## config.mk

```make
export PLATFORM = asap7
export DESIGN_NAME = dcache
export DESIGN_NICKNAME = d
export VERILOG_FILES = /design/src/rtl/dcache.sv
export SDC_FILE = /design/constraint.sdc
export NUM_CORES = 1
export LEC_CHECK = 0
export BUFFER_PORTS_ARGS = -buffer_cell BUFx2_ASAP7_75t_R
export CORE_UTILIZATION = 62
export CORNER = BC
export DETAILED_ROUTE_END_ITERATION = 8
export PLACE_DENSITY = 0.88
export RECOVER_POWER = 100
export SYNTH_ARGS = -nofsm -noshare
export SYNTH_HDL_FRONTEND = slang
export SYNTH_SLANG_ARGS = --single-unit
```

## constraint.sdc

```tcl
# times in ps, capacitances in fF
create_clock -name CLOCK -period 620 [get_ports CLOCK]
set_clock_uncertainty 10 [all_clocks]
set_input_delay 124 -clock CLOCK [delete_from_list [all_inputs] [get_ports CLOCK]]
set_output_delay 124 -clock CLOCK [all_outputs]
set_load 0.5 [all_outputs]
```

## src/rtl/dcache.sv

```systemverilog
// dcache: direct-mapped, write-back, write-allocate data cache in front of a
// 128-bit block memory. Word loads/stores from the CPU and block
// READ/WRITE/BUSYWAIT handshake to memory.
// Optional hit/miss counters are built when DCACHE_STATS_EN is defined.
module dcache #(
  parameter int unsigned NUM_LINES = 8
) (
  input  logic         CLOCK,
  input  logic         RESET,
  input  logic         READ,
  input  logic         WRITE,
  input  logic [31:0]  ADDRESS,
  input  logic [31:0]  WRITEDATA,
  output logic [31:0]  READDATA,
  output logic         BUSYWAIT,
  output logic         MEM_READ,
  output logic         MEM_WRITE,
  output logic [27:0]  MEM_ADDRESS,
  output logic [127:0] MEM_WRITEDATA,
  input  logic [127:0] MEM_READDATA,
  input  logic         MEM_BUSYWAIT
`ifdef DCACHE_STATS_EN
  ,
  output logic [31:0]  HIT_COUNT,
  output logic [31:0]  MISS_COUNT
`endif
);

  localparam int unsigned INDEX_BITS = $clog2(NUM_LINES);
  localparam int unsigned TAG_BITS   = 28 - INDEX_BITS;

  typedef enum logic [1:0] {
    IDLE      = 2'd0,
    WRITEBACK = 2'd1,
    FETCH     = 2'd2,
    UPDATE    = 2'd3
  } state_t;

  state_t state, next_state;

  logic [127:0]          data_array [NUM_LINES];
  logic [TAG_BITS-1:0]   tag_array  [NUM_LINES];
  logic [NUM_LINES-1:0]  valid;
  logic [NUM_LINES-1:0]  dirty;
  logic [127:0]          fetch_buf;

  logic [INDEX_BITS-1:0] index;
  logic [TAG_BITS-1:0]   addr_tag;
  logic [1:0]            word;
  logic                  request;
  logic                  hit;
  logic                  write_hit;
  logic                  unused_addr_lsb;

  // Address decode and combinational hit check
  assign index           = ADDRESS[3+INDEX_BITS:4];
  assign addr_tag        = ADDRESS[31:4+INDEX_BITS];
  assign word            = ADDRESS[3:2];
  assign request         = READ ^ WRITE;
  assign hit             = request && valid[index] && (tag_array[index] == addr_tag);
  assign write_hit       = (state == IDLE) && WRITE && !READ && hit;
  assign unused_addr_lsb = ^ADDRESS[1:0];

  // State register
  always_ff @(posedge CLOCK or posedge RESET) begin
    if (RESET) state <= IDLE;
    else       state <= next_state;
  end

  // Next-state logic
  always_comb begin
    next_state = state;
    case (state)
      IDLE:      if (request && !hit)
                   next_state = (valid[index] && dirty[index]) ? WRITEBACK : FETCH;
      WRITEBACK: if (!MEM_BUSYWAIT) next_state = FETCH;
      FETCH:     if (!MEM_BUSYWAIT) next_state = UPDATE;
      UPDATE:    next_state = IDLE;
      default:   next_state = IDLE;
    endcase
  end

  // Outputs decoded from state; requests drop as soon as state leaves WRITEBACK/FETCH
  always_comb begin
    MEM_READ      = 1'b0;
    MEM_WRITE     = 1'b0;
    MEM_ADDRESS   = '0;
    MEM_WRITEDATA = '0;
    READDATA      = '0;
    BUSYWAIT      = (state != IDLE) || (request && !hit);
    case (state)
      IDLE: begin
        if (READ && !WRITE && hit)
          READDATA = data_array[index][{word, 5'b0} +: 32];
      end
      WRITEBACK: begin
        MEM_WRITE     = 1'b1;
        MEM_ADDRESS   = {tag_array[index], index};
        MEM_WRITEDATA = data_array[index];
      end
      FETCH: begin
        MEM_READ    = 1'b1;
        MEM_ADDRESS = ADDRESS[31:4];
      end
      default: ;
    endcase
  end

  // Fetched block is held here until UPDATE installs it
  always_ff @(posedge CLOCK) begin
    if (state == FETCH && !MEM_BUSYWAIT) fetch_buf <= MEM_READDATA;
  end

  // Data and tag arrays: block install on UPDATE, word store on write hit
  always_ff @(posedge CLOCK) begin
    if (state == UPDATE) begin
      data_array[index] <= fetch_buf;
      tag_array[index]  <= addr_tag;
    end else if (write_hit) begin
      data_array[index][{word, 5'b0} +: 32] <= WRITEDATA;
    end
  end

  // Valid/dirty bits; reset invalidates every line, including one being installed
  always_ff @(posedge CLOCK or posedge RESET) begin
    if (RESET) begin
      valid <= '0;
      dirty <= '0;
    end else if (state == UPDATE) begin
      valid[index] <= 1'b1;
      dirty[index] <= 1'b0;
    end else if (write_hit) begin
      dirty[index] <= 1'b1;
    end
  end

`ifdef DCACHE_STATS_EN
  logic after_update;

  // Saturating hit/miss counters; the hit that completes a miss is not counted
  always_ff @(posedge CLOCK or posedge RESET) begin
    if (RESET) begin
      after_update <= 1'b0;
      HIT_COUNT    <= '0;
      MISS_COUNT   <= '0;
    end else begin
      after_update <= (state == UPDATE);
      if (state == IDLE && hit && !after_update && HIT_COUNT != 32'hFFFF_FFFF)
        HIT_COUNT <= HIT_COUNT + 32'd1;
      if (state == IDLE && next_state != IDLE && MISS_COUNT != 32'hFFFF_FFFF)
        MISS_COUNT <= MISS_COUNT + 32'd1;
    end
  end
`endif

endmodule

```

## asap7_excerpts/config.mk

```make
# Some lines of asap7/config.mk
# The design's config.mk overrides what is set with ?=.
export DONT_USE_CELLS          = *x1p*_ASAP7* *xp*_ASAP7*
export DONT_USE_CELLS          += SDF* ICG*
export IO_PLACER_H             ?= M4
export IO_PLACER_V             ?= M5
export MIN_ROUTING_LAYER       ?= M2
export MIN_CLK_ROUTING_LAYER   ?= M4
export MAX_ROUTING_LAYER       ?= M7
```

## asap7_excerpts/tech.lef

```lef
# Some lines of asap7/lef/asap7_tech_1x_201209.lef
LAYER M1
  TYPE ROUTING ;
  DIRECTION VERTICAL ;
  PITCH 0.036 ;
  WIDTH 0.018 ;
END M1
LAYER M2
  TYPE ROUTING ;
  DIRECTION HORIZONTAL ;
  WIDTH 0.018 ;
  PITCH 0.045 0.036 ;
END M2
LAYER M3
  TYPE ROUTING ;
  DIRECTION VERTICAL ;
  PITCH 0.036 ;
  WIDTH 0.018 ;
END M3
LAYER M4
  TYPE ROUTING ;
  DIRECTION HORIZONTAL ;
  PITCH 0.048 ;
  WIDTH 0.024 ;
END M4
LAYER M5
  TYPE ROUTING ;
  DIRECTION VERTICAL ;
  PITCH 0.048 ;
  WIDTH 0.024 ;
END M5
LAYER M6
  TYPE ROUTING ;
  DIRECTION HORIZONTAL ;
  PITCH 0.064 ;
  WIDTH 0.032 ;
END M6
LAYER M7
  TYPE ROUTING ;
  DIRECTION VERTICAL ;
  PITCH 0.064 ;
  WIDTH 0.032 ;
  TYPE ROUTING ;
  DIRECTION VERTICAL ;
END M7
# Some lines of asap7/lef/asap7sc7p5t_28_R_1x_220121a.lef
SITE asap7sc7p5t
  CLASS CORE ;
  SIZE 0.054 BY 0.270 ;
END asap7sc7p5t
```

## asap7_excerpts/setRC.tcl

```tcl
# Some lines of asap7/setRC.tcl
# Resistance in kohm and capacitance in fF, per um of wire. Final timing uses extracted values instead.
set_layer_rc -layer M2 -resistance 4.62311E-02 -capacitance 1.84542E-01
set_layer_rc -layer M3 -resistance 3.63251E-02 -capacitance 1.53955E-01
set_layer_rc -layer M4 -resistance 2.03083E-02 -capacitance 1.89434E-01
set_layer_rc -layer M5 -resistance 1.93005E-02 -capacitance 1.71593E-01
set_layer_rc -layer M6 -resistance 1.18619E-02 -capacitance 1.76146E-01
set_layer_rc -layer M7 -resistance 1.25311E-02 -capacitance 1.47030E-01
set_wire_rc -signal -resistance 3.23151E-02 -capacitance 1.73323E-01
set_wire_rc -clock -resistance 5.13971E-02 -capacitance 1.44549E-01
```

## asap7_excerpts/cells.lib

```liberty
/* Excerpt of the cell library that the flow read, with its values unchanged. It holds, for a
   selection of cell families, the type with the most total area after synthesis. Some cells of the
   worst setup path after synthesis are included. Some of that path's arcs have their delay table,
   with only the index points near the path's slews and loads. Of an arc's conditions, only those
   that set its delay on the path are kept. All files have the units and conditions of the first.
   Other cells, attributes and tables are omitted. */
/* asap7/lib/NLDM/asap7sc7p5t_AO_RVT_FF_nldm_211120.lib.gz */
library (asap7sc7p5t_AO_RVT_FF_nldm_211120) {
  delay_model : table_lookup;
  capacitive_load_unit (1,ff);
  leakage_power_unit : "1pW";
  time_unit : "1ps";
  voltage_unit : "1V";
  nom_temperature : 0;
  nom_voltage : 0.77;
  operating_conditions (PVT_0P77V_0C) {
    process : 1;
    temperature : 0;
    voltage : 0.77;
  }
  cell (AO22x1_ASAP7_75t_R) {
    area : 0.13122;
    leakage_power () {
      value : 71.8776;
    }
    pin (Y) {
      direction : output;
      function : "(A1 * A2) + (B1 * B2)";
      max_capacitance : 46.08;
    }
    pin (A1) {
      direction : input;
      capacitance : 0.415121;
      rise_capacitance : 0.415121;
      fall_capacitance : 0.414887;
    }
    pin (A2) {
      direction : input;
      capacitance : 0.451093;
      rise_capacitance : 0.445555;
      fall_capacitance : 0.451093;
    }
    pin (B1) {
      direction : input;
      capacitance : 0.439486;
      rise_capacitance : 0.439486;
      fall_capacitance : 0.434294;
    }
    pin (B2) {
      direction : input;
      capacitance : 0.466129;
      rise_capacitance : 0.466129;
      fall_capacitance : 0.465552;
    }
  }
}
/* asap7/lib/NLDM/asap7sc7p5t_INVBUF_RVT_FF_nldm_220122.lib.gz */
library (asap7sc7p5t_INVBUF_RVT_FF_nldm_211120) {
  lu_table_template (delay_template_7x7_x1) {
    variable_1 : input_net_transition;
    variable_2 : total_output_net_capacitance;
  }
  cell (BUFx2_ASAP7_75t_R) {
    area : 0.0729;
    pin (Y) {
      direction : output;
      function : "A";
      max_capacitance : 92.16;
      timing () {
        related_pin : "A";
        timing_sense : positive_unate;
        timing_type : combinational;
        cell_rise (delay_template_7x7_x1) {
          index_1 ("10, 20, 40");
          index_2 ("5.76, 11.52");
          values ( \
            "20.7855, 28.5441", \
            "23.4934, 31.2509", \
            "27.2907, 35.1222" \
          );
        }
      }
    }
    pin (A) {
      direction : input;
      capacitance : 0.577042;
      rise_capacitance : 0.577042;
      fall_capacitance : 0.576706;
    }
  }
  cell (INVx2_ASAP7_75t_R) {
    area : 0.05832;
    pin (Y) {
      direction : output;
      function : "!A";
      max_capacitance : 92.16;
      timing () {
        related_pin : "A";
        timing_sense : negative_unate;
        timing_type : combinational;
        cell_fall (delay_template_7x7_x1) {
          index_1 ("10, 20");
          index_2 ("2.88, 5.76, 11.52");
          values ( \
            "7.70026, 11.1566, 17.8942", \
            "9.84565, 14.151, 21.0103" \
          );
        }
      }
    }
    pin (A) {
      direction : input;
      capacitance : 1.32045;
      rise_capacitance : 1.31949;
      fall_capacitance : 1.32045;
    }
  }
}
/* asap7/lib/NLDM/asap7sc7p5t_OA_RVT_FF_nldm_211120.lib.gz */
library (asap7sc7p5t_OA_RVT_FF_nldm_211120) {
  lu_table_template (delay_template_7x7_x1) {
    variable_1 : input_net_transition;
    variable_2 : total_output_net_capacitance;
  }
  cell (OA211x2_ASAP7_75t_R) {
    area : 0.11664;
    pin (Y) {
      direction : output;
      function : "(A1 * B * C) + (A2 * B * C)";
      max_capacitance : 92.16;
      timing () {
        related_pin : "B";
        timing_sense : positive_unate;
        timing_type : combinational;
        when : "(A1 * A2 * C)";
        cell_fall (delay_template_7x7_x1) {
          index_1 ("10, 20, 40");
          index_2 ("1.44, 2.88, 5.76");
          values ( \
            "27.1545, 30.0301, 34.6137", \
            "30.2822, 33.1619, 37.7473", \
            "37.2423, 40.0897, 44.6696" \
          );
        }
      }
    }
    pin (A1) {
      direction : input;
      capacitance : 0.541166;
      rise_capacitance : 0.536639;
      fall_capacitance : 0.541166;
    }
    pin (A2) {
      direction : input;
      capacitance : 0.570419;
      rise_capacitance : 0.570067;
      fall_capacitance : 0.570419;
    }
    pin (B) {
      direction : input;
      capacitance : 0.437017;
      rise_capacitance : 0.437017;
      fall_capacitance : 0.430291;
    }
    pin (C) {
      direction : input;
      capacitance : 0.447261;
      rise_capacitance : 0.447261;
      fall_capacitance : 0.439142;
    }
  }
}
/* asap7/lib/NLDM/asap7sc7p5t_SIMPLE_RVT_FF_nldm_211120.lib.gz */
library (asap7sc7p5t_SIMPLE_RVT_FF_nldm_250407) {
  lu_table_template (delay_template_7x7) {
    variable_1 : input_net_transition;
    variable_2 : total_output_net_capacitance;
  }
  cell (AND2x4_ASAP7_75t_R) {
    area : 0.1458;
    pin (Y) {
      direction : output;
      function : "(A * B)";
      max_capacitance : 184.32;
      timing () {
        related_pin : "B";
        timing_sense : positive_unate;
        timing_type : combinational;
        cell_fall (delay_template_7x7) {
          index_1 ("10, 20");
          index_2 ("2.88, 5.76, 11.52");
          values ( \
            "15.0591, 17.2763, 21.0805", \
            "18.1853, 20.4022, 24.2237" \
          );
        }
      }
    }
    pin (A) {
      direction : input;
      capacitance : 1.12829;
      rise_capacitance : 1.12829;
      fall_capacitance : 1.10568;
    }
    pin (B) {
      direction : input;
      capacitance : 1.0873;
      rise_capacitance : 1.08537;
      fall_capacitance : 1.0873;
    }
  }
  cell (NOR2x1_ASAP7_75t_R) {
    area : 0.08748;
    cell_leakage_power : 45.8729;
    leakage_power () {
      value : 45.8729;
    }
    pin (Y) {
      direction : output;
      function : "(!A * !B)";
      max_capacitance : 46.08;
      timing () {
        related_pin : "A";
        timing_sense : negative_unate;
        timing_type : combinational;
        cell_rise (delay_template_7x7) {
          index_1 ("10, 20, 40");
          index_2 ("2.88, 5.76, 11.52");
          values ( \
            "13.8263, 21.2394, 35.9857", \
            "16.2116, 23.694, 38.4751", \
            "19.708, 28.227, 43.2802" \
          );
        }
      }
    }
    pin (A) {
      direction : input;
      capacitance : 1.08944;
      rise_capacitance : 1.05275;
      fall_capacitance : 1.08944;
    }
    pin (B) {
      direction : input;
      capacitance : 1.10419;
      rise_capacitance : 1.10419;
      fall_capacitance : 1.10223;
    }
  }
  cell (OR4x1_ASAP7_75t_R) {
    area : 0.10206;
    pin (Y) {
      direction : output;
      function : "(A) + (B) + (C) + (D)";
      max_capacitance : 46.08;
      timing () {
        related_pin : "B";
        timing_sense : positive_unate;
        timing_type : combinational;
        cell_fall (delay_template_7x7) {
          index_1 ("20, 40");
          index_2 ("1.44, 2.88");
          values ( \
            "29.6945, 34.3977", \
            "33.656, 38.4304" \
          );
        }
      }
    }
    pin (A) {
      direction : input;
      capacitance : 0.65693;
      rise_capacitance : 0.65693;
      fall_capacitance : 0.65538;
    }
    pin (B) {
      direction : input;
      capacitance : 0.613645;
      rise_capacitance : 0.602144;
      fall_capacitance : 0.613645;
    }
    pin (C) {
      direction : input;
      capacitance : 0.612334;
      rise_capacitance : 0.599666;
      fall_capacitance : 0.612334;
    }
    pin (D) {
      direction : input;
      capacitance : 0.630443;
      rise_capacitance : 0.61667;
      fall_capacitance : 0.630443;
    }
  }
}
/* asap7/lib/NLDM/asap7sc7p5t_SEQ_RVT_FF_nldm_220123.lib */
library (asap7sc7p5t_SEQ_RVT_FF_nldm_220123) {
  cell (DFFHQNx1_ASAP7_75t_R) {
    area : 0.2916;
    leakage_power () {
      value : 150.698;
    }
    pin (QN) {
      direction : output;
      function : "IQN";
      max_capacitance : 46.08;
    }
    pin (CLK) {
      direction : input;
      capacitance : 0.52201;
      rise_capacitance : 0.517449;
      fall_capacitance : 0.52201;
    }
    pin (D) {
      direction : input;
      capacitance : 0.62135;
      rise_capacitance : 0.62135;
      fall_capacitance : 0.619256;
    }
    ff (IQN,IQNN) {
      clocked_on : "CLK";
      next_state : "!D";
    }
  }
}
```

* After elaboration in Yosys (flattened, before gate mapping)
Memory sizes are Yosys's and may differ from the RTL's.
Index checks and enable logic that the tools add are counted.
** Word-level totals
- Register bits :: 146
- Bits in writable memories :: 1224
- Input port bits :: 197
- Output and inout port bits :: 191
- Word-level logic and storage cells :: 324
- Memories kept :: 2
** Memory list
- data_array :: words 8, bits a word 128, rd ports 1, clocked after Yosys merged registers in 0, write ports 1, RTL line 41 : logic [127:0] data_array [NUM_LINES];
- tag_array :: words 8, bits a word 25, rd ports 1, clocked after Yosys merged registers in 0, write ports 1, RTL line 42 : logic [TAG_BITS-1:0] tag_array [NUM_LINES];
** Operators by class
- Add/subtract/negate cells :: 1
- Magnitude comparators :: 2
- Equality and inequality tests :: 7
- Shift operators :: 3
- Muxes and demuxes :: 152
- Bitwise logic cells :: 133
- Reduce and logical (&&, ||, !) cells :: 20
** Operator list (count)
- 128-bit 2-to-1 mux :: 2
- 1-bit 2-to-1 mux :: 137
- 1-bit bitwise OR :: 128
- 32-bit by 9-bit variable shift with 128-bit output (first input constant) :: 1
- 128-bit by 8-bit variable part select with 32-bit output :: 1
- 32-bit by 9-bit variable part select with 128-bit output :: 1
- 32-bit 2-to-1 mux :: 2
- 28-bit one-hot mux with 2 select lines :: 1
- 25-bit equality test :: 1
- 8-bit 2-to-1 mux :: 2
- 8-bit bitwise OR :: 2
- 1-bit logical AND :: 11
- 7-bit negator with 9-bit output :: 1
- 8-bit AND :: 1
- 2-bit 2-to-1 mux :: 4
- 8-bit NOT :: 1
- 2-bit one-hot mux with 4 select lines :: 1
- 1-bit binary-select mux with 3-bit select :: 2
- 2-bit equality test (second input constant) :: 2
- 1-bit zero test :: 4
- 3-bit by 4-bit less-than comparator with 1-bit output (second input constant) :: 1
- 2-bit inequality test (second input constant) :: 2
- 2-bit nonzero test :: 2
- 1-bit demux with 3-bit select :: 1
- other kinds (7) :: 7

* Depth between registers and ports, before layout
- Word-level depth :: 9
- Depth in mapped cells :: 14
- Gate-level depth less buffers :: 9

* Worst setup path after synthesis
Ideal clock, no wire load.
- Path kind :: in2out
- Start point :: in ADDRESS[6]
- End point :: out READDATA[10]
- Data arrival time :: 388.4 ps
- Required time :: 486.0 ps
- Setup slack :: 97.6 ps
- Cell stages on the path :: 12
- Path buffers :: 3
- Path through :: BUFx6f > INVx2 > AND2x4 > BUFx3 > OA211x2 > OR4x1 > XOR2x2 > OR5x1 > OR4x1 > NOR2x1 > BUFx2 > OA21x2
** Between the ends
- Cells in the longest elaborated chain, start to end :: 7
- Elaborated cells on any way between the ends :: 11
- Classes of those cells :: 1 x eq/ne; 1 x shift; 4 x mux; 3 x reduce/logical; 2 x memory
** RTL lines
- from (decl) :: RTL line 12 : input logic [31:0] ADDRESS,
- branches (longest 5 deep; another with memory read 8 x 128 bit)
- 32-bit 2-to-1 mux (*) :: RTL line 93 : if (READ && !WRITE && hit)
- 32-bit 2-to-1 mux (*) :: RTL line 91 : case (state)
- to (decl) :: RTL line 14 : output logic [31:0] READDATA,
Mark *: on every way between the ends. The select of a mux whose other input is x is not followed.

* Worst setup path after layout
- Start point :: reg state[1]
- End point :: mem data_array[1][72]
** Between the ends
- Cells in the longest elaborated chain, start to end :: 8
- Elaborated cells on any way between the ends :: 12
- Classes of those cells :: 1 x eq/ne; 6 x mux; 1 x bitwise; 4 x reduce/logical
** RTL lines
- from (decl) :: RTL line 39 : state_t state, next_state;
- from (signal assigned) :: RTL line 67 : else state <= next_state;
- 2-bit zero test :: RTL line 61 : assign write_hit = (state == IDLE) && WRITE && !READ && hit;
- 1-bit logical AND (3 in a row) :: RTL line 61
- 1-bit 2-to-1 mux :: RTL line 119 : end else if (write_hit) begin
- 1-bit 2-to-1 mux :: RTL line 116 : if (state == UPDATE) begin
- 128-bit 2-to-1 mux (not written as such) :: RTL line 120 : data_array[index][{word, 5'b0} +: 32] <= WRITEDATA;
- 1-bit 2-to-1 mux (no line) / 1-bit bitwise OR (equally long branches)
- to (decl) :: RTL line 41
Several ways; a longest one is shown, not always the timed one.

* Cells and area after synthesis, for the excerpt's cell types
** Instances and area
- DFFHQNx1 :: count 1352, area 394.243 sq um
- NOR2x1 :: count 1627, area 142.330 sq um
- AO22x1 :: count 1041, area 136.600 sq um
- BUFx2 :: count 820, area 59.778 sq um
- OR4x1 :: count 119, area 12.145 sq um
- OA211x2 :: count 103, area 12.014 sq um
- INVx2 :: count 3, area 0.175 sq um
- AND2x4 :: count 1, area 0.146 sq um
- other types (31) :: count 2830, area 317.509 sq um
- all cells :: count 7896, area 1074.940 sq um

* Cell delays on the worst setup path before layout
Ideal clock, no wire load.
** Launch
- Path kind :: in2out
- Input arrival :: 124.0 ps
** Arc by arc
- BUFx6f :: arc A to Y, transitions rise to rise, input transition 0.0 ps, load capacitance 8.14 fF, cell delay 12.5 ps, output arrival 136.5 ps
- INVx2 :: arc A to Y, transitions rise to fall, input transition 11.5 ps, load capacitance 4.36 fF, cell delay 9.9 ps, output arrival 146.4 ps
- AND2x4 :: arc B to Y, transitions fall to fall, input transition 13.0 ps, load capacitance 4.48 fF, cell delay 17.2 ps, output arrival 163.6 ps
- BUFx3 :: arc A to Y, transitions fall to fall, input transition 9.1 ps, load capacitance 4.99 fF, cell delay 17.1 ps, output arrival 180.7 ps
- OA211x2 :: arc B to Y, transitions fall to fall, input transition 11.5 ps, load capacitance 0.61 fF, cell delay 26.0 ps, output arrival 206.7 ps
- OR4x1 :: arc C to Y, transitions fall to fall, input transition 9.2 ps, load capacitance 2.46 fF, cell delay 32.0 ps, output arrival 238.7 ps
- XOR2x2 :: arc B to Y, transitions fall to fall, input transition 18.7 ps, load capacitance 0.52 fF, cell delay 20.3 ps, output arrival 259.0 ps
- OR5x1 :: arc D to Y, transitions fall to fall, input transition 6.3 ps, load capacitance 2.70 fF, cell delay 39.0 ps, output arrival 298.0 ps
- OR4x1 :: arc B to Y, transitions fall to fall, input transition 21.7 ps, load capacitance 2.17 fF, cell delay 32.4 ps, output arrival 330.4 ps
- NOR2x1 :: arc A to Y, transitions fall to rise, input transition 17.4 ps, load capacitance 3.00 fF, cell delay 15.9 ps, output arrival 346.3 ps
- BUFx2 :: arc A to Y, transitions rise to rise, input transition 21.6 ps, load capacitance 6.36 fF, cell delay 24.6 ps, output arrival 370.9 ps
- OA21x2 :: arc B to Y, transitions rise to rise, input transition 22.0 ps, load capacitance 0.50 fF, cell delay 17.5 ps, output arrival 388.4 ps
** At the end point
- Data arrival time :: 388.4 ps
- Required time :: 486.0 ps
- Setup slack :: 97.6 ps

==> run summary <==
status - finished, violations left
failing checks - capacitance limit, slew limit, setup timing
placed cells - 7969
Area contributors post-synth - DFFHQNx1 (37%), NOR2x1 (13%), AO22x1 (13%)
Ys Warns - 1
Slew headroom - -0.706
flops & latches, synth - 1370
Pwr Total - 12300 uW
leakage power - 0.604 uW
mean routed wirelength per cell - 3.68 um
post-route cell area - 1100 sq um
net switching fraction of the power - 0.329
CTS tree - done
number of buffers created by CTS - 71
DR vias - 85700
Die Footprint - 1900 sq um
final wirelength - 29800 um
commonest non-fill, non-tap cell in the layout - NOR2x1
share of cells above drive strength 1 - 0.180
CP peak stage delay - 116 ps
post-synthesis cell type count - 39
Syn Area/Cell - 0.136 sq um
Int Pwr - 8240 uW
initial DRC count - 3168
RSZ-0062 raised after global routing - false
Clock Latency Late Sink - 86 ps
WP data arrival - 727 ps
Peak VDD IR - 4.21 mV
Slew @ Worst Pin - 546 ps
Root Driver - BUFx8
most frequent CP cell - BUFx2
CTS Buffer Depth - 3
Syn Inst Count - 7896
Final nets - 7859
DP HPWL - 18100 um
Power Dens Cells - 11200 nW/um^2
Largest delay share family, worst path - buffers and inverters
core outline area - 1720 sq um
global-route wire length before repair - 43500 um
R2R cell count - 5
drt drc - 0
drt pass-1 iters - 5
Final Hold Fails - 0
area of the mapped netlist - 1070 sq um
CTS Hold Buffers Added - 0
diode count - 0
placed instance area - 1070 sq um
Overflow after GRT - 0
fin. max-slew vios - 563
slowest CP cell - BUFx2
setup TNS - -3316 ps
Detail Route Antenna Nets - 0
Max Fanout on Critical Path - 140
sequential-to-total area share from yosys stat - 0.373
Crit path required time - 681 ps
dominant synthesized flop cell - DFFHQNx1
Final period util - 1.07
asr flop ratio synth - 0.0131
Psw - 4030 uW
CTS HTree Levels - 3
Gate power share - 0.371
FP Rows - 153
vias in the first global route - 74500
Reg power frac - 0.426
Post-CTS Setup Bufs - 0
fmax - 1.50 GHz
CP Depth - 5
Clk pwr share - 0.203
boundary pin count - 388
Final Core Density - 0.640
die span in x - 43.6 um
area grow syn2layout - 2.25%
final std cells w/o fill - 8103
most frequent cells in the layout - NOR2x1 (1627), DFFHQNx1 (1352), AO22x1 (1041)
I/O Buffers - 385
Reg clk slew, reported paths - 19 ps
top cell type's share of synthesized area - 0.367
WHS Path Cells - 1
Setup-failing EPs final - 114
GRT Util Overall - 0.177
fin worst setup slack - -45.6 ps
routed vias/inst - 10.6
Starting Density - 0.626
minimum clock period - 666 ps
WP buf/inv - 2
clock sink count - 1370
path type of the worst setup path - flip-flop to flip-flop
leading area contributor after synthesis - DFFHQNx1
CP Cell Sequence - OR2x2, BUFx2, BUFx2, AO32x1, NOR2x1
Die Y - 43.6 um
Crit. End Element - flip-flop
largest net degree at the start of global routing - 214
Max Cap Viol - 5
Placer Congestion - 0.611
worst hold path type - flip-flop to flip-flop
crit path launch type - flip-flop
post-CTS resize count - 0
-- state kept, by name, summed over array words and instances, names as in the netlist --
register    count
data_array   1024
dirty           8
fetch_buf     128
state           2
tag_array     200
valid           8
-- layer usage --
metal | share of wire | track usage | wire length, um
M2 | 0.29 | 0.405 | 8730
M3 | 0.47 | 0.353 | 14100
M4 | 0.19 | 0.0730 | 5800
M5 | 0.036 | 0.0363 | 1070
M6 | 0.0012 | 0.000290 | 36
M7 | 0.0015 | 0.00235 | 45
-- cell families (layout without fill, tap and decap cells) --
group / Yosys count / in the layout / share of synthesized area
buf+inv: 993 / 800 / 0.0679
xor+xnor: 11 / 11 / 0.00164
compound gates: 3192 / 3192 / 0.365
flops: 1370 / 1370 / 0.373
other cells: 1 / 18 / 0.0000407
simple gates: 2329 / 2329 / 0.192
-- cells in the mapped netlist (54+ instances only) --
| cell | number |
|---|---|
| BUFx2 | 820 |
| OA21x2 | 57 |
| AND2x2 | 322 |
| NAND2x1 | 99 |
| OR2x2 | 66 |
| OR4x1 | 119 |
| AO22x1 | 1041 |
| AO21x1 | 396 |
| OA211x2 | 103 |
| BUFx3 | 104 |
| AO32x1 | 1024 |
| DFFHQNx1 | 1352 |
| NOR2x1 | 1627 |
| OAI22x1 | 465 |
| INVx1 | 54 |
-- worst paths after layout --
check / slack, ps / end / start
min in group asynchronous: 58 / dirty[5]$_DFFE_PP0P_ / RESET
min: 27 / valid[0]$_DFFE_PP0P_ / valid[0]$_DFFE_PP0P_
min reg2reg: 27 / valid[0]$_DFFE_PP0P_ / valid[0]$_DFFE_PP0P_
max in group asynchronous: 515 / valid[2]$_DFFE_PP0P_ / RESET
max reg2reg: -46 / data_array[1][72]$_DFFE_PP_ / state[1]$_DFFE_PP0P_
max: -46 / data_array[1][72]$_DFFE_PP_ / state[1]$_DFFE_PP0P_
-- metrics by stage --
| stage | setup WS (ps) | hold slack, ps |
|---|---|---|
| detailed placement | 15.2 | 26.4 |
| CTS | 14.1 | 26.9 |
| global route | 0.323 | 28.2 |
| floorplan | 97.6 | 25.1 |
| global placement | 17.3 | 26.4 |
| finish | -45.6 | 27.0 |
-- worst reg2reg max path, stage delays in order, from the launching register on --
cell and delay, ps:
DFFASRHQNx1 70, OR2x2 89, BUFx2 215, BUFx2 139, AO32x1 119, NOR2x1 10
-- final cells by class --
type / instances / area [sq um]
Clock buffer: 110 / 27.8
Fill cell: 8183 / 619
Sequential cell: 1370 / 401
Clock inverter: 21 / 2.08
Tap cell: 383 / 11.2
Multi-Input combinational cell: 5532 / 601
Tie cell: 18 / 0.787
Timing Repair Buffer: 612 / 52.1
Inverter: 57 / 2.64
-- power groups by stage --
stage	registers, uW	logic (uW)	clock network [uW]
3_5_place_dp	5340	4360	0
2_1_floorplan	5220	3940	0
5_1_grt	5260	4660	2560
3_3_place_gp	5330	4290	0
4_1_cts	5230	4380	2470
6_report	5230	4550	2490
(Power assumes the default switching activity.)
